--- config.mk ---
export PLATFORM = asap7
export DESIGN_NAME = pc_redirect_unit
export DESIGN_NICKNAME = d
export VERILOG_FILES = /design/src/rtl/pc_redirect_pkg.sv /design/src/rtl/pc_redirect_unit_pc_next_mux.sv /design/src/rtl/pc_redirect_unit.sv
export SDC_FILE = /design/constraint.sdc
export NUM_CORES = 1
export LEC_CHECK = 0
export BUFFER_PORTS_ARGS = -buffer_cell BUFx4_ASAP7_75t_R
export CORE_MARGIN = 1
export CORE_UTILIZATION = 40
export CORNER = BC
export DETAILED_ROUTE_END_ITERATION = 10
export PLACE_DENSITY = 0.7
export SLEW_MARGIN = 10
export SYNTH_ARGS = -nofsm -noshare
export SYNTH_HDL_FRONTEND = slang
export SYNTH_SLANG_ARGS = --single-unit
--- constraint.sdc ---
# times in ps, capacitances in fF
create_clock -name i_clk -period 681 [get_ports i_clk]
set_input_delay 102.15 -clock i_clk [delete_from_list [all_inputs] [get_ports i_clk]]
set_output_delay 102.15 -clock i_clk [all_outputs]
set_load 1 [all_outputs]
--- src/rtl/pc_redirect_pkg.sv ---
// pc_redirect_pkg: shared FSM encoding, next-PC select codes and PC increment
package pc_redirect_pkg;
  typedef enum logic [1:0] {RUN = 2'b00, HALT = 2'b01, FAULT = 2'b10} state_t;
  typedef enum logic [1:0] {SEL_INC, SEL_HOLD, SEL_JUMP, SEL_BRANCH} sel_t;
  localparam int PC_INC = 4;
endpackage

--- src/rtl/pc_redirect_unit_pc_next_mux.sv ---
// pc_next_mux: prioritised next-PC (branch > unstalled jump > hold > +4) and alignment check
module pc_next_mux import pc_redirect_pkg::*; #(
  parameter int N_BITS = 32
) (
  input  logic [N_BITS-1:0] pc,
  input  logic              stall,
  input  logic              jump_valid,
  input  logic [N_BITS-1:0] pc_jump,
  input  logic              branch_valid,
  input  logic [N_BITS-1:0] pc_branch,
  output logic [N_BITS-1:0] next_pc,
  output sel_t              sel,
  output logic              misaligned
);
  assign sel = branch_valid ? SEL_BRANCH :
               (jump_valid && !stall) ? SEL_JUMP :
               stall ? SEL_HOLD : SEL_INC;
  assign next_pc = sel == SEL_BRANCH ? pc_branch :
                   sel == SEL_JUMP ? pc_jump :
                   sel == SEL_HOLD ? pc : pc + N_BITS'(PC_INC);
  assign misaligned = (sel == SEL_BRANCH || sel == SEL_JUMP) && next_pc[1:0] != 2'b00;
endmodule

--- src/rtl/pc_redirect_unit.sv ---
// pc_redirect_unit: fetch PC register with RUN/HALT/FAULT control; PC_DEBUG_STEP_EN adds i_step
module pc_redirect_unit import pc_redirect_pkg::*; #(
  parameter int                N_BITS   = 32,
  parameter logic [N_BITS-1:0] RESET_PC = '0
) (
  input  logic              i_clk,
  input  logic              i_rst_n,
  input  logic              i_stall,
  input  logic              i_halt,
  input  logic              i_jump_valid,
  input  logic [N_BITS-1:0] i_pc_jump,
  input  logic              i_branch_valid,
  input  logic [N_BITS-1:0] i_pc_branch,
`ifdef PC_DEBUG_STEP_EN
  input  logic              i_step,
`endif
  output logic [N_BITS-1:0] o_pc,
  output logic [N_BITS-1:0] o_pc_4,
  output logic              o_flush_if_id,
  output logic              o_flush_id_ex,
  output logic              o_halted,
  output logic              o_fault
);
  state_t            state, state_nxt;
  logic [N_BITS-1:0] pc, pc_nxt, mux_pc;
  sel_t              sel;
  logic              misaligned, run, step;
`ifdef PC_DEBUG_STEP_EN
  assign step = i_step;
`else
  assign step = 1'b0;
`endif
  assign run = state == RUN;
  // a halt in ID outranks the jump alongside it, so the jump never redirects or flushes
  pc_next_mux #(.N_BITS(N_BITS)) u_mux (
    .pc(pc),
    .stall(i_stall),
    .jump_valid(i_jump_valid && !i_halt),
    .pc_jump(i_pc_jump),
    .branch_valid(i_branch_valid),
    .pc_branch(i_pc_branch),
    .next_pc(mux_pc),
    .sel(sel),
    .misaligned(misaligned)
  );
  always_comb begin
    state_nxt = state;
    pc_nxt = pc;
    if (run) begin
      if (i_halt && !i_branch_valid) state_nxt = HALT;
      else if (misaligned) state_nxt = FAULT;
      else pc_nxt = mux_pc;
    end else if (state == HALT && step) begin
      pc_nxt = pc + N_BITS'(PC_INC);
    end
  end
  always_ff @(posedge i_clk) begin
    if (!i_rst_n) begin
      state <= RUN;
      pc <= RESET_PC;
    end else begin
      state <= state_nxt;
      pc <= pc_nxt;
    end
  end
  assign o_pc = pc;
  assign o_pc_4 = pc + N_BITS'(PC_INC);
  assign o_flush_if_id = i_rst_n && run && (sel == SEL_BRANCH || sel == SEL_JUMP);
  assign o_flush_id_ex = i_rst_n && run && sel == SEL_BRANCH;
  assign o_halted = state == HALT;
  assign o_fault = state == FAULT;
endmodule

--- asap7_excerpts/config.mk ---
# From asap7/config.mk (excerpt)
# A value set with ?= is a default, which the design's own settings replace.
export DONT_USE_CELLS          = *x1p*_ASAP7* *xp*_ASAP7*
export DONT_USE_CELLS          += SDF* ICG*
export MIN_ROUTING_LAYER       ?= M2
export MIN_CLK_ROUTING_LAYER   ?= M4
export MAX_ROUTING_LAYER       ?= M7
--- asap7_excerpts/tech.lef ---
# From asap7/lef/asap7_tech_1x_201209.lef (excerpt)
LAYER M1
  TYPE ROUTING ;
  DIRECTION VERTICAL ;
  PITCH 0.036 ;
  WIDTH 0.018 ;
END M1
LAYER M2
  TYPE ROUTING ;
  DIRECTION HORIZONTAL ;
  WIDTH 0.018 ;
  PITCH 0.045 0.036 ;
END M2
LAYER M3
  TYPE ROUTING ;
  DIRECTION VERTICAL ;
  PITCH 0.036 ;
  WIDTH 0.018 ;
END M3
LAYER M4
  TYPE ROUTING ;
  DIRECTION HORIZONTAL ;
  PITCH 0.048 ;
  WIDTH 0.024 ;
END M4
LAYER M5
  TYPE ROUTING ;
  DIRECTION VERTICAL ;
  PITCH 0.048 ;
  WIDTH 0.024 ;
END M5
LAYER M6
  TYPE ROUTING ;
  DIRECTION HORIZONTAL ;
  PITCH 0.064 ;
  WIDTH 0.032 ;
END M6
LAYER M7
  TYPE ROUTING ;
  DIRECTION VERTICAL ;
  PITCH 0.064 ;
  WIDTH 0.032 ;
  TYPE ROUTING ;
  DIRECTION VERTICAL ;
END M7
# From asap7/lef/asap7sc7p5t_28_R_1x_220121a.lef (excerpt)
SITE asap7sc7p5t
  CLASS CORE ;
  SIZE 0.054 BY 0.270 ;
END asap7sc7p5t
--- asap7_excerpts/setRC.tcl ---
# From asap7/setRC.tcl (excerpt)
# kohm/um and fF/um, for estimates until the routed wires are extracted.
set_layer_rc -layer M2 -resistance 4.62311E-02 -capacitance 1.84542E-01
set_layer_rc -layer M3 -resistance 3.63251E-02 -capacitance 1.53955E-01
set_layer_rc -layer M4 -resistance 2.03083E-02 -capacitance 1.89434E-01
set_layer_rc -layer M5 -resistance 1.93005E-02 -capacitance 1.71593E-01
set_layer_rc -layer M6 -resistance 1.18619E-02 -capacitance 1.76146E-01
set_layer_rc -layer M7 -resistance 1.25311E-02 -capacitance 1.47030E-01
set_wire_rc -signal -resistance 3.23151E-02 -capacitance 1.73323E-01
set_wire_rc -clock -resistance 5.13971E-02 -capacitance 1.44549E-01
--- asap7_excerpts/cells.lib ---
/* Excerpt of the cell library that the flow read, with its values unchanged. It holds, for a
   selection of cell families, the type with the most total area after synthesis of the first run.
   It also covers part of the worst setup path after synthesis of the first run. Some of that path's
   arcs have their delay table, with only the index points near the path's slews and loads. Of an
   arc's conditions, only those that set its delay on the path are kept. The other tables are
   samples, cut to their first index points. All files have the units and conditions of the first.
   Everything else is left out. */
/* asap7/lib/NLDM/asap7sc7p5t_AO_RVT_FF_nldm_211120.lib.gz */
library (asap7sc7p5t_AO_RVT_FF_nldm_211120) {
  delay_model : table_lookup;
  capacitive_load_unit (1,ff);
  leakage_power_unit : "1pW";
  time_unit : "1ps";
  voltage_unit : "1V";
  nom_temperature : 0;
  nom_voltage : 0.77;
  operating_conditions (PVT_0P77V_0C) {
    process : 1;
    temperature : 0;
    voltage : 0.77;
  }
  cell (AO222x2_ASAP7_75t_R) {
    area : 0.17496;
    leakage_power () {
      value : 140.366;
    }
    pin (Y) {
      direction : output;
      function : "(A1 * A2) + (B1 * B2) + (C1 * C2)";
      max_capacitance : 92.16;
    }
    pin (A1) {
      direction : input;
      capacitance : 0.612009;
      rise_capacitance : 0.604263;
      fall_capacitance : 0.612009;
    }
    pin (A2) {
      direction : input;
      capacitance : 0.577875;
      rise_capacitance : 0.577875;
      fall_capacitance : 0.577731;
    }
    pin (B1) {
      direction : input;
      capacitance : 0.608173;
      rise_capacitance : 0.601094;
      fall_capacitance : 0.608173;
    }
    pin (B2) {
      direction : input;
      capacitance : 0.561761;
      rise_capacitance : 0.561761;
      fall_capacitance : 0.56087;
    }
    pin (C1) {
      direction : input;
      capacitance : 0.652363;
      rise_capacitance : 0.652363;
      fall_capacitance : 0.652259;
    }
    pin (C2) {
      direction : input;
      capacitance : 0.609353;
      rise_capacitance : 0.609353;
      fall_capacitance : 0.602179;
    }
  }
}
/* asap7/lib/NLDM/asap7sc7p5t_INVBUF_RVT_FF_nldm_220122.lib.gz */
library (asap7sc7p5t_INVBUF_RVT_FF_nldm_211120) {
  lu_table_template (delay_template_7x7_x1) {
    variable_1 : input_net_transition;
    variable_2 : total_output_net_capacitance;
  }
  cell (BUFx6f_ASAP7_75t_R) {
    area : 0.1458;
    pin (Y) {
      direction : output;
      function : "A";
      max_capacitance : 184.32;
      timing () {
        related_pin : "A";
        timing_sense : positive_unate;
        timing_type : combinational;
        cell_fall (delay_template_7x7_x1) {
          index_1 ("20, 40");
          index_2 ("2.88, 5.76, 11.52, 23.04");
          values ( \
            "16.4406, 18.0847, 20.795, 25.6444", \
            "20.8547, 22.59, 25.426, 30.38" \
          );
        }
      }
    }
    pin (A) {
      direction : input;
      capacitance : 1.33316;
      rise_capacitance : 1.33316;
      fall_capacitance : 1.32962;
    }
  }
  cell (INVx1_ASAP7_75t_R) {
    area : 0.04374;
    leakage_power () {
      value : 32.6162;
    }
    pin (Y) {
      direction : output;
      function : "!A";
      max_capacitance : 46.08;
    }
    pin (A) {
      direction : input;
      capacitance : 0.683716;
      rise_capacitance : 0.683678;
      fall_capacitance : 0.683716;
    }
  }
}
/* asap7/lib/NLDM/asap7sc7p5t_OA_RVT_FF_nldm_211120.lib.gz */
library (asap7sc7p5t_OA_RVT_FF_nldm_211120) {
  cell (OA21x2_ASAP7_75t_R) {
    area : 0.10206;
    leakage_power () {
      value : 118.393;
    }
    pin (Y) {
      direction : output;
      function : "(A1 * B) + (A2 * B)";
      max_capacitance : 92.16;
    }
    pin (A1) {
      direction : input;
      capacitance : 0.618357;
      rise_capacitance : 0.61012;
      fall_capacitance : 0.618357;
    }
    pin (A2) {
      direction : input;
      capacitance : 0.64849;
      rise_capacitance : 0.64849;
      fall_capacitance : 0.648421;
    }
    pin (B) {
      direction : input;
      capacitance : 0.636321;
      rise_capacitance : 0.636321;
      fall_capacitance : 0.629252;
    }
  }
}
/* asap7/lib/NLDM/asap7sc7p5t_SIMPLE_RVT_FF_nldm_211120.lib.gz */
library (asap7sc7p5t_SIMPLE_RVT_FF_nldm_250407) {
  lu_table_template (delay_template_7x7) {
    variable_1 : input_net_transition;
    variable_2 : total_output_net_capacitance;
  }
  cell (NOR2x1_ASAP7_75t_R) {
    area : 0.08748;
    pin (Y) {
      direction : output;
      function : "(!A * !B)";
      max_capacitance : 46.08;
      timing () {
        related_pin : "B";
        timing_sense : negative_unate;
        timing_type : combinational;
        cell_rise (delay_template_7x7) {
          index_1 ("10, 20, 40, 80");
          index_2 ("0.72, 1.44, 2.88");
          values ( \
            "7.35075, 9.4301, 13.2457", \
            "9.11875, 11.9025, 16.3684", \
            "11.4874, 15.1058, 20.9371", \
            "14.5919, 19.3293, 27.0275" \
          );
        }
      }
    }
    pin (A) {
      direction : input;
      capacitance : 1.08944;
      rise_capacitance : 1.05275;
      fall_capacitance : 1.08944;
    }
    pin (B) {
      direction : input;
      capacitance : 1.10419;
      rise_capacitance : 1.10419;
      fall_capacitance : 1.10223;
    }
  }
  cell (OR4x1_ASAP7_75t_R) {
    area : 0.10206;
    pin (Y) {
      direction : output;
      function : "(A) + (B) + (C) + (D)";
      max_capacitance : 46.08;
      timing () {
        related_pin : "B";
        timing_sense : positive_unate;
        timing_type : combinational;
        cell_fall (delay_template_7x7) {
          index_1 ("10, 20, 40");
          index_2 ("2.88, 5.76, 11.52");
          values ( \
            "32.2623, 40.1823, 54.3012", \
            "34.3977, 42.3257, 56.4516", \
            "38.4304, 46.4657, 60.6175" \
          );
        }
      }
    }
    pin (A) {
      direction : input;
      capacitance : 0.65693;
      rise_capacitance : 0.65693;
      fall_capacitance : 0.65538;
    }
    pin (B) {
      direction : input;
      capacitance : 0.613645;
      rise_capacitance : 0.602144;
      fall_capacitance : 0.613645;
    }
    pin (C) {
      direction : input;
      capacitance : 0.612334;
      rise_capacitance : 0.599666;
      fall_capacitance : 0.612334;
    }
    pin (D) {
      direction : input;
      capacitance : 0.630443;
      rise_capacitance : 0.61667;
      fall_capacitance : 0.630443;
    }
  }
  cell (OR5x1_ASAP7_75t_R) {
    area : 0.11664;
    pin (Y) {
      direction : output;
      function : "(A) + (B) + (C) + (D) + (E)";
      max_capacitance : 46.08;
      timing () {
        related_pin : "A";
        timing_sense : positive_unate;
        timing_type : combinational;
        cell_fall (delay_template_7x7) {
          index_1 ("20, 40");
          index_2 ("2.88, 5.76");
          values ( \
            "36.6507, 45.1517", \
            "41.723, 50.2192" \
          );
        }
      }
    }
    pin (A) {
      direction : input;
      capacitance : 0.56734;
      rise_capacitance : 0.56734;
      fall_capacitance : 0.565436;
    }
    pin (B) {
      direction : input;
      capacitance : 0.522478;
      rise_capacitance : 0.511084;
      fall_capacitance : 0.522478;
    }
    pin (C) {
      direction : input;
      capacitance : 0.520474;
      rise_capacitance : 0.508527;
      fall_capacitance : 0.520474;
    }
    pin (D) {
      direction : input;
      capacitance : 0.52088;
      rise_capacitance : 0.508005;
      fall_capacitance : 0.52088;
    }
    pin (E) {
      direction : input;
      capacitance : 0.561649;
      rise_capacitance : 0.547954;
      fall_capacitance : 0.561649;
    }
  }
  cell (XNOR2x2_ASAP7_75t_R) {
    area : 0.16038;
    cell_leakage_power : 154.365;
    leakage_power () {
      value : 154.365;
    }
    pin (Y) {
      direction : output;
      function : "(A * B) + (!A * !B)";
      max_capacitance : 92.16;
      timing () {
        related_pin : "B";
        timing_sense : negative_unate;
        timing_type : combinational;
        when : "!A";
        cell_fall (delay_template_7x7) {
          index_1 ("10, 20");
          index_2 ("1.44, 2.88");
          values ( \
            "25.7601, 28.3497", \
            "27.6704, 30.2613" \
          );
        }
      }
    }
    pin (A) {
      direction : input;
      capacitance : 1.08224;
      rise_capacitance : 1.07583;
      fall_capacitance : 1.08224;
    }
    pin (B) {
      direction : input;
      capacitance : 1.01434;
      rise_capacitance : 1.01434;
      fall_capacitance : 0.918217;
    }
  }
}
/* asap7/lib/NLDM/asap7sc7p5t_SEQ_RVT_FF_nldm_220123.lib */
library (asap7sc7p5t_SEQ_RVT_FF_nldm_220123) {
  lu_table_template (delay_template_7x7) {
    variable_1 : input_net_transition;
    variable_2 : total_output_net_capacitance;
  }
  power_lut_template (passive_power_template_7x1) {
    variable_1 : input_transition_time;
  }
  cell (DFFHQNx1_ASAP7_75t_R) {
    area : 0.2916;
    leakage_power () {
      value : 150.698;
    }
    pin (QN) {
      direction : output;
      function : "IQN";
      max_capacitance : 46.08;
      timing () {
        related_pin : "CLK";
        timing_sense : non_unate;
        timing_type : rising_edge;
        cell_fall (delay_template_7x7) {
          index_1 ("5, 10");
          index_2 ("1.44, 2.88, 5.76");
          values ( \
            "35.789, 41.5655, 50.4255", \
            "37.3171, 43.095, 51.954" \
          );
        }
      }
    }
    pin (CLK) {
      direction : input;
      capacitance : 0.52201;
      rise_capacitance : 0.517449;
      fall_capacitance : 0.52201;
      internal_power () {
        when : "(!D * !QN)";
        fall_power (passive_power_template_7x1) {
          index_1 ("5, 10, 20");
          values ( \
            "0.729938, 0.724046, 0.718802" \
          );
        }
      }
    }
    pin (D) {
      direction : input;
      capacitance : 0.62135;
      rise_capacitance : 0.62135;
      fall_capacitance : 0.619256;
    }
    ff (IQN,IQNN) {
      clocked_on : "CLK";
      next_state : "!D";
    }
  }
}
# Use of the excerpt's cells after synthesis of the first run
[synth_cells_by_type] lib_cell="DFFHQNx1" count=34 area_um2=9.914
[synth_cells_by_type] lib_cell="OA21x2" count=42 area_um2=4.287
[synth_cells_by_type] lib_cell="AO222x2" count=21 area_um2=3.674
[synth_cells_by_type] lib_cell="XNOR2x2" count=20 area_um2=3.208
[synth_cells_by_type] lib_cell="INVx1" count=41 area_um2=1.793
[synth_cells_by_type] lib_cell="OR4x1" count=12 area_um2=1.225
[synth_cells_by_type] lib_cell="OR5x1" count=6 area_um2=0.700
[synth_cells_by_type] lib_cell="NOR2x1" count=6 area_um2=0.525
[synth_cells_by_type] lib_cell="BUFx6f" count=1 area_um2=0.146
[synth_cells_by_type] lib_cell="other types (21)" count=128 area_um2=12.714
[synth_cells_by_type] lib_cell="all cells" count=311 area_um2=38.185

# Cell delays on the worst setup path before layout of the first run
# Ideal clock, no wire load.
[synth_path_start] path_kind="register to output" launch_clock_arrival_ps=0.0
[synth_arcs] lib_cell="DFFHQNx1" pins="CLK to QN" edges="rise to fall" in_slew_ps=0.0 fanout=6 output_load_fF=4.31 arc_delay_ps=44.4
[synth_arcs] lib_cell="OR5x1" pins="A to Y" edges="fall to fall" in_slew_ps=31.4 fanout=6 output_load_fF=4.36 arc_delay_ps=43.9
[synth_arcs] lib_cell="OR5x1" pins="E to Y" edges="fall to fall" in_slew_ps=29.8 fanout=3 output_load_fF=2.60 arc_delay_ps=42.3
[synth_arcs] lib_cell="BUFx6f" pins="A to Y" edges="fall to fall" in_slew_ps=21.3 fanout=10 output_load_fF=7.98 arc_delay_ps=19.4
[synth_arcs] lib_cell="OR4x1" pins="B to Y" edges="fall to fall" in_slew_ps=10.6 fanout=6 output_load_fF=4.45 arc_delay_ps=36.7
[synth_arcs] lib_cell="NOR2x1" pins="B to Y" edges="fall to rise" in_slew_ps=28.2 fanout=1 output_load_fF=1.01 arc_delay_ps=11.4
[synth_arcs] lib_cell="XNOR2x2" pins="B to Y" edges="rise to fall" in_slew_ps=14.7 fanout=1 output_load_fF=1.00 arc_delay_ps=25.9
[synth_path_end] arrival_time_ps=224.0 required_time_ps=578.8 slack_ps=354.8

==> summary.md, run 1 <==
| Metric | Value |
|---|---|
| Run status | `finished clean` |
| Unrepaired setup endpoints after global routing | `no` |
| Starting Density | `41.57%` |
| Post-synthesis sequential area ratio | `25.96%` |
| Row cnt | `35` |
| Total number of vias | `3533` |
| Hold depth | `1` |
| Largest net degree at the start of global routing | `40` |
| Skew-Pair Late Insertion Delay | `38 ps` |
| CTS tree | `done` |
| Core box area | `91.85 um2` |
| Avg Cell Area, Syn | `0.1228 um2` |
| CP max stage cell | `OR5x1` |
| Hold Crit Class | `register to register` |
| Clk sinks | `34` |
| Port Buf Inserts | `137` |
| Ant. Diodes | `0` |
| Skew final | `3.846 ps` |
| Critical path fanouts, max | `12` |
| P_leak | `0.03542 uW` |
| Setup violations, final | `0` |
| Post-route cell area | `53.39 um2` |
| Crit share post-route | `61.08%` |
| Worst Max-Slew Pin Slew | `178.3 ps` |
| # H-tree levels | `2` |
| Die W | `11.77 um` |
| Area Growth Syn to Fin | `39.82%` |
| Top Ports | `138` |
| Critical path class | `register to primary output` |
| DRT iter0 DRCs | `52` |
| Max Cap Violations | `0` |
| Hold Fails Final Rpt | `0` |
| Reg-to-reg critical path startpoint | `o_pc[2]` |
| Core Util, Final | `58.13%` |
| Router iterations before antenna repair | `3` |
| Hold EP | `o_pc[28]` |
| Die Area | `138.5 um2` |
| Worst r2r path cells | `6` |
| Final cell count without fillers | `504` |
| Postcts setup bufs | `0` |
| Layout Nets | `503` |
| Cell Area, Synth | `38.19 um2` |
| Post-synthesis register bit count | `34` |
| Cts hold-fix bufs | `0` |
| Max Buffers Root-to-Sink | `2` |
| Remaining DRCs | `0` |
| Peak supply drop | `1488 uV` |
| GPL Wtd Cong | `0.5422` |
| Fmax | `2404 MHz` |
| Setup TNS | `0 ps` |
| CP startpoint kind | `register` |
| Cells after synthesis | `311` |
| Placement Cell Area | `52.60 um2` |
| Hold wc startpoint | `o_pc[28]` |
| CTS Buf Count | `5` |
| Critical Path End Type | `primary output` |
| Number of global-route vias before repair | `3422` |
| Placed Cells | `496` |
| Total Wirelength | `1024 um` |
| Post-cts gate resize count | `0` |
| Min cycle time layout | `416.0 ps` |
| Synth warn | `1` |
| Wire per inst | `2.032 um` |
| Critical Path AT | `314 ps` |
| GRT Resource Usage Total | `9.033%` |
| Worst Path Required | `579 ps` |
| Fin. max-slew vios | `0` |
| Clk slew on worst S/H paths | `23 ps` |
| Rel. slew slack | `44.27%` |
| Global-route wire length before repair | `1634 um` |
| Antenna Violating Nets Remaining | `0` |
| Clock Root Buffer | `BUFx2` |
| PD cells | `4816 mW/mm2` |
| Critical path cell sequence | `OR5x1 -> OR5x1 -> OR4x1 -> NOR2x1 -> XNOR2x2 -> BUFx4` |
| Chip height | `11.77 um` |
| Ratio of cells with drive above 1 in the final layout | `62.21%` |
| Synth unique cells | `30` |
| Via density | `7.010` |
| Post-DP HPWL | `797 um` |
| CP peak stage delay | `64 ps` |
| CP dominant cell by count | `OR5x1` |
| Flop-to-flop setup slack | `394 ps` |
| Syn Nets | `381` |
| Total gr overflow | `0` |
| FF-to-FF End | `o_pc[31]` |
==> registers in the layout, summed over array words and instances (netlist names) <==
name,flops
o_pc,32
state,2
==> stage by stage <==
stage / hold WS (ps) / worst slack (ps) / total power (uW)
final: 48.07 / 265.0 / 257.2
after global placement: 46.07 / 241.8 / 208.8
after global routing: 50.35 / 254.1 / 265.1
after detailed placement: 47.80 / 234.8 / 209.5
after floorplan: 43.87 / 354.8 / 162.5
after CTS: 48.73 / 265.1 / 258.5
==> cell usage after synthesis, drive strengths merged <==
master	count	area, um2
BUF	23	1.750
XOR2	1	0.1604
OR4	12	1.225
XNOR2	22	3.558
OA21	42	4.287
OR3	17	1.502
AO32	3	0.3499
NAND2	2	0.1750
INV	41	1.793
AOI21	6	0.6998
AND3	3	0.2624
OAI21	2	0.2333
OA211	11	1.283
AOI211	1	0.1750
AND2	13	1.137
AO21	11	0.9623
DFFHQN	34	9.914
AND5	1	0.1166
NOR3	2	0.3208
AND4	5	0.5103
AO222	21	3.674
AOI22	4	0.5832
OR2	15	1.312
OR5	6	0.6998
AO22	3	0.3937
AO221	4	0.5832
NOR2	6	0.5249
==> routing by layer <==
layer	track usage [%]	vias up	routed length, um
M3	16.06	246	429
M1	-	1390	-
M5	2.723	0	49
M7	0	-	0
M6	0	0	0
M4	5.583	64	145
M2	20.20	1833	400
==> worst max-delay path, delay by kind of cell, from the launching register on <==
family | cells | cell delay, ps
AND/OR/NAND/NOR | 4 | 175
flip-flops | 1 | 53
XOR/XNOR | 1 | 26
buffers and inverters | 1 | 18
==> layout by cell type, fill, tap and decap left out, types with 2 or more instances in the layout <==
| cell type | n |
|---|---|
| OR2x2 | 15 |
| AND3x1 | 3 |
| BUFx4 | 137 |
| AOI22x1 | 4 |
| AOI21x1 | 6 |
| XNOR2x1 | 2 |
| AND2x2 | 13 |
| AO21x1 | 11 |
| BUFx2 | 6 |
| OR5x1 | 6 |
| NOR3x1 | 2 |
| AND4x1 | 5 |
| AO222x2 | 21 |
| AO22x1 | 3 |
| DFFHQNx1 | 34 |
| OA211x2 | 11 |
| INVx1 | 41 |
| NOR2x1 | 6 |
| AO221x1 | 4 |
| OAI21x1 | 2 |
| XNOR2x2 | 20 |
| OA21x2 | 42 |
| NAND2x1 | 2 |
| AO32x1 | 3 |
| OR4x1 | 12 |
| OR3x1 | 16 |
==> worst max path at each step <==
stage,from,endpoint,slack (ps),cells past startpoint
floorplan,o_pc[2],o_pc_4[31],355,6
CTS,o_pc[2],o_pc_4[31],265,6
detailed placement,i_branch_valid,o_pc[28],235,7
finish,o_pc[2],o_pc_4[31],265,6
global placement,i_branch_valid,o_pc[28],242,7
global route,o_pc[2],o_pc_4[31],254,6
==> logic make-up after synthesis <==
kind of cell / after synthesis / synth area share (%)
AO/OA/AOI/OAI: 108 / 34.63
AND/OR/NAND/NOR: 82 / 20.39
buffers and inverters: 64 / 9.278
flip-flops: 34 / 25.96
XOR/XNOR: 23 / 9.737
==> cell type report <==
class / instances / area [um2]
multi-input cells: 213 / 24.73
fillers: 554 / 38.46
flip-flops and latches: 34 / 9.914
clock buffers: 8 / 0.7873
repair buffers: 138 / 14.13
inverters: 41 / 1.793
well taps: 70 / 2.041
==> power by group <==
group	switching, uW	internal, uW	total (uW)
registers	9.23	86.9	96.1
clock network	25.8	25.1	51.0
logic	39.7	70.3	110
total	74.8	182	257
Power figures use the tool's default switching activity.
==> run 2: changes to the inputs <==
Settings changed: PLACE_DENSITY 0.7 to 0.73.
Clock period 681 ps to 380 ps, I/O delays scaled along.
==> summary.md, run 2 (synthesis results as in run 1) <==
| Metric | Value |
|---|---|
| Run status | `finished clean (unchanged)` |
| Most frequent cells in the layout | `BUFx4 (137), OA21x2 (42), INVx1 (41), DFFHQNx1 (34), AO222x2 (21) (unchanged)` |
| Fmax | `2716 MHz` |
| CP dominant cell by count | `OR5x1 (unchanged)` |
| Top Ports | `138 (unchanged)` |
| Worst setup margin | `11.75 ps (was 265.0 ps)` |
| Core box area | `91.85 um2 (unchanged)` |
| CP startpoint kind | `register (unchanged)` |
| Chip height | `11.77 um (unchanged)` |
| Setup TNS | `0 ps (unchanged)` |
| Clk sinks | `34 (unchanged)` |
| Hold Crit Class | `primary input to register (was register to register)` |
| Fin. max-slew vios | `0 (unchanged)` |
| GPL Wtd Cong | `0.5470 (was 0.5422)` |
| Multi-input combinational cell area | `24.73 um2 (unchanged)` |
| Critical Path AT | `311 ps (was 314 ps)` |
| Largest net degree at the start of global routing | `40 (unchanged)` |
| Critical path class | `register to primary output (unchanged)` |
| Via density | `7.217 (was 7.010)` |
| Critical Path End Type | `primary output (unchanged)` |
| M2 wire length | `414 um (was 400 um)` |
| PD cells | `9224 mW/mm2 (was 4816 mW/mm2)` |
| Max Buffers Root-to-Sink | `2 (unchanged)` |
| CTS tree | `done (unchanged)` |
| Antenna Violating Nets Remaining | `0 (unchanged)` |
| Row cnt | `35 (unchanged)` |
| Skew-Pair Late Insertion Delay | `39 ps (was 38 ps)` |
| Wire per inst | `2.115 um (was 2.032 um)` |
| # H-tree levels | `2 (unchanged)` |
| Port Buf Inserts | `137 (unchanged)` |
| Total gr overflow | `0 (unchanged)` |
| Critical path buffer and inverter count | `1 (unchanged)` |
| CP peak stage delay | `64 ps (about the same)` |
| Cts hold-fix bufs | `0 (unchanged)` |
| DRT iter0 DRCs | `65 (was 52)` |
| Max Cap Violations | `0 (unchanged)` |
| Total number of vias | `3652 (was 3533)` |
| Post-route cell area | `53.87 um2 (was 53.39 um2)` |
| Layout Nets | `505 (was 503)` |
| P_leak | `0.03593 uW (was 0.03542 uW)` |
| Total Wirelength | `1070 um (was 1024 um)` |
| Ant. Diodes | `0 (unchanged)` |
| CTS Buf Count | `5 (unchanged)` |
| GRT Resource Usage Total | `9.249% (was 9.033%)` |
| CP delay by family, top | `simple AND/OR/NAND/NOR gates (unchanged)` |
| Peak supply drop | `3074 uV (was 1488 uV)` |
| Remaining DRCs | `0 (unchanged)` |
| Critical path fanouts, max | `12 (unchanged)` |
| Min cycle time layout | `368.2 ps` |
| Clk slew on worst S/H paths | `27 ps (was 23 ps)` |
| Ratio of cells with drive above 1 in the final layout | `62.39% (was 62.21%)` |
| Placement Cell Area | `52.72 um2 (was 52.60 um2)` |
| Global-route wire length before repair | `1658 um (was 1634 um)` |
| Worst Path Required | `323 ps (was 579 ps)` |
| Max FFs per register | `32 (unchanged)` |
| Pre-CTS setup slack | `60.02 ps (was 234.8 ps)` |
| Rel. slew slack | `65.29% (was 44.27%)` |
| Hold Fails Final Rpt | `0 (unchanged)` |
| Post-cts gate resize count | `0 (unchanged)` |
| Die W | `11.77 um (unchanged)` |
| Flop-to-flop setup slack | `94 ps (was 394 ps)` |
| Number of global-route vias before repair | `3452 (was 3422)` |
| Skew final | `4.018 ps (was 3.846 ps)` |
| Postcts setup bufs | `0 (unchanged)` |
| Worst Max-Slew Pin Slew | `111.1 ps (was 178.3 ps)` |
| CP max stage cell | `OR5x1 (unchanged)` |
| Crit share post-route | `96.91%` |
| Commonest non-fill, non-tap cell in the layout | `BUFx4 (unchanged)` |
| Unrepaired setup endpoints after global routing | `no (unchanged)` |
| Register area | `9.914 um2 (unchanged)` |
| M3 Wirelength | `445 um (was 429 um)` |
| Router iterations before antenna repair | `4 (was 3)` |
| Post-DP HPWL | `802.1 um (was 797 um)` |
| Area Growth Syn to Fin | `41.08% (was 39.82%)` |
| Starting Density | `41.57% (unchanged)` |
| Clock Root Buffer | `BUFx2 (unchanged)` |
| Number of fill cells | `465 (was 554)` |
| Setup violations, final | `0 (unchanged)` |
| Critical path cell sequence | `OR5x1 -> OR5x1 -> OR4x1 -> NOR2x1 -> XNOR2x2 -> BUFx4 (unchanged)` |
| Die Area | `138.5 um2 (unchanged)` |
| DR WL M4 | `162 um (was 145 um)` |
-- run 2: metrics by stage --
stage	total power (uW)	instances	utilization [%]	hold WS, ps
4_1_cts	499.0	506	58.65	47.90
6_report	496.9	506	58.65	48.87
3_3_place_gp	375.4	498	57.40	47.52
2_1_floorplan	291.2	311	-	43.87
3_5_place_dp	375.8	498	57.40	47.58
5_1_grt	511.4	506	58.65	48.29
-- run 2: worst paths after layout --
check / endpoint / startpoint / cells past startpoint
max: o_pc_4[31] / o_pc[2] / 6
min reg2reg: o_pc[28] / o_pc[28] / 1
min: o_pc[29] / i_pc_branch[29] / 4
max reg2reg: o_pc[31] / o_pc[2] / 6
-- run 2: report_power, final --
group | internal (uW) | total, uW | leakage [uW] | switching, uW
Sequential | 156 | 172 | 0.00553 | 16.6
Combinational | 126 | 198 | 0.0294 | 72.3
Clock | 76.6 | 126 | 0.000989 | 49.6
Total | 358 | 497 | 0.0359 | 138
-- run 2: layout make-up --
cell class | instances | share of cell area [%]
Clock buffer | 8 | 2.138
Inverter | 41 | 3.329
Multi-Input combinational cell | 213 | 45.90
Sequential cell | 34 | 18.40
Tap cell | 70 | 3.789
Timing Repair Buffer | 140 | 26.44
-- run 2: routing by layer --
metal,share of wire (%),up-vias,GRT usage [%]
M1,-,1395,-
M2,39,1914,21.39
M3,42,274,16.20
M4,15,69,5.379
M5,4.4,0,2.632
M6,0,0,0
M7,0,-,0
-- run 2: worst min-delay path, cell delays in order --
cell and delay (ps):
BUFx4 16, AOI22x1 6, AO21x1 14, AOI21x1 7
==> run 3: changes to the inputs <==
Settings changed: CELL_PAD_IN_SITES_DETAIL_PLACEMENT set to 1, CELL_PAD_IN_SITES_GLOBAL_PLACEMENT set to 1, CORE_UTILIZATION 40 to 36, PLACE_DENSITY 0.73 to 0.82.
Clock period 380 ps to 370 ps, I/O delays scaled along.
==> summary.md, run 3 (synthesis results as in run 1) <==
| Metric | Value |
|---|---|
| Post-cts gate resize count | `0 (unchanged)` |
| Row cnt | `37 (was 35)` |
| Worst Path Required | `315 ps (was 323 ps)` |
| Skew-Pair Late Insertion Delay | `38 ps (was 39 ps)` |
| P_leak | `0.03540 uW (was 0.03593 uW)` |
| GPL Wtd Cong | `0.5286 (was 0.5470)` |
| Commonest non-fill, non-tap cell in the layout | `BUFx4 (unchanged)` |
| Fmax | `2956 MHz` |
| Total number of vias | `3565 (was 3652)` |
| Clk sinks | `34 (unchanged)` |
| Post-DP HPWL | `876.1 um (was 802.1 um)` |
| Number of fill cells | `725 (was 465)` |
| Crit share post-route | `91.45%` |
| Number of global-route vias before repair | `3626 (was 3452)` |
| Worst Max-Slew Pin Slew | `100.1 ps (was 111.1 ps)` |
| Via density | `6.990 (was 7.217)` |
| Hold Fails Final Rpt | `0 (unchanged)` |
| Min cycle time layout | `338.4 ps` |
| Wire per inst | `2.206 um (was 2.115 um)` |
| Worst setup margin | `31.65 ps (was 11.75 ps)` |
| Max Used Layer | `M5 (unchanged)` |
| GRT Resource Usage Total | `9.056% (was 9.249%)` |
| Core box area | `102.5 um2 (was 91.85 um2)` |
| Fin. max-slew vios | `0 (unchanged)` |
| Die Area | `151.3 um2 (was 138.5 um2)` |
| Peak supply drop | `2015 uV (was 3074 uV)` |
| Max FFs per register | `32 (unchanged)` |
| DR WL M4 | `130 um (was 162 um)` |
| Critical Path AT | `283 ps (was 311 ps)` |
| Setup violations, final | `0 (unchanged)` |
| Starting Density | `37.25% (was 41.57%)` |
| Max Cap Violations | `0 (unchanged)` |
| Global-route wire length before repair | `1780 um (was 1658 um)` |
| M3 Wirelength | `489 um (was 445 um)` |
| Run status | `finished clean (unchanged)` |
| CTS Buf Count | `5 (unchanged)` |
| Chip height | `12.30 um (was 11.77 um)` |
| Max Buffers Root-to-Sink | `2 (unchanged)` |
| Ratio of cells with drive above 1 in the final layout | `62.39% (unchanged)` |
| Most frequent cells in the layout | `BUFx4 (137), OA21x2 (42), INVx1 (41), DFFHQNx1 (34), AO222x2 (21) (unchanged)` |
| Area Growth Syn to Fin | `39.94% (was 41.08%)` |
| Pre-CTS setup slack | `69.03 ps (was 60.02 ps)` |
| Largest net degree at the start of global routing | `40 (unchanged)` |
| Critical path fanouts, max | `9 (was 12)` |
| Critical path class | `register to primary output (unchanged)` |
| Top Ports | `138 (unchanged)` |
| Antenna Violating Nets Remaining | `0 (unchanged)` |
| Layout Nets | `506 (was 505)` |
| # H-tree levels | `2 (unchanged)` |
| Clk slew on worst S/H paths | `22 ps (was 27 ps)` |
| Cts hold-fix bufs | `0 (unchanged)` |
| Setup TNS | `0 ps (unchanged)` |
| PD cells | `8454 mW/mm2 (was 9224 mW/mm2)` |
| DRT iter0 DRCs | `96 (was 65)` |
| Register area | `9.914 um2 (unchanged)` |
| Hold Crit Class | `primary input to register (unchanged)` |
| Clock Root Buffer | `BUFx2 (unchanged)` |
| Total gr overflow | `0 (unchanged)` |
| Postcts setup bufs | `0 (unchanged)` |
| Unrepaired setup endpoints after global routing | `no (unchanged)` |
| Rel. slew slack | `68.71% (was 65.29%)` |
| Multi-input combinational cell area | `24.73 um2 (unchanged)` |
| CP startpoint kind | `register (unchanged)` |
| Total Wirelength | `1125 um (was 1070 um)` |
| CTS tree | `done (unchanged)` |
| Ant. Diodes | `0 (unchanged)` |
| Port Buf Inserts | `137 (unchanged)` |
| M2 wire length | `444 um (was 414 um)` |
| Critical Path End Type | `primary output (unchanged)` |
| Skew final | `3.325 ps (was 4.018 ps)` |
| Die W | `12.30 um (was 11.77 um)` |
| Remaining DRCs | `0 (unchanged)` |
| Router iterations before antenna repair | `3 (was 4)` |
-- run 3: report_power, final --
part / switching, uW / internal [uW]
registers: 17.0 / 160
clock network: 45.8 / 25.2
logic: 74.5 / 129
-- run 3: final cells by class --
cell class	instances	share of cell area, %
Clock buffer	7	0.9550
Inverter	41	3.356
Multi-Input combinational cell	213	46.28
Sequential cell	34	18.55
Tap cell	74	4.038
Timing Repair Buffer	141	26.82
-- run 3: stage by stage --
step | hold slack (ps) | area [um2] | power, uW | instances | utilization, %
after floorplan | 43.87 | 38.19 | 299.0 | 311 | -
after global placement | 47.44 | 52.93 | 385.5 | 503 | 51.64
after detailed placement | 48.01 | 52.93 | 387.3 | 503 | 51.64
after CTS | 46.74 | 53.44 | 454.1 | 510 | 52.13
after global routing | 46.97 | 53.44 | 467.5 | 510 | 52.13
final | 48.08 | 53.44 | 451.8 | 510 | 52.13
-- run 3: final timing paths --
kind                         from          to  slack (ps)  depth (start not counted)
setup reg to reg          o_pc[2]    o_pc[25]         103                          7
hold reg to reg          o_pc[28]    o_pc[28]          48                          1
hold / removal    i_pc_branch[29]    o_pc[29]          48                          4
setup / recovery          o_pc[2]  o_pc_4[26]          32                          7
-- run 3: critical path: stages, from the launching register on --
cell and delay [ps]:
DFFHQNx1 51, OR5x1 47, OR5x1 45, BUFx3 24, OR3x1 29, OAI21x1 13
AND2x2 17, BUFx4 17
-- run 3: per-layer routing --
layer / track usage [%] / vias to the layer above
M1: - / 1397
M2: 20.08 / 1893
M3: 16.73 / 205
M4: 4.520 / 70
M5: 3.189 / 0
M6: 0 / 0
M7: 0 / -
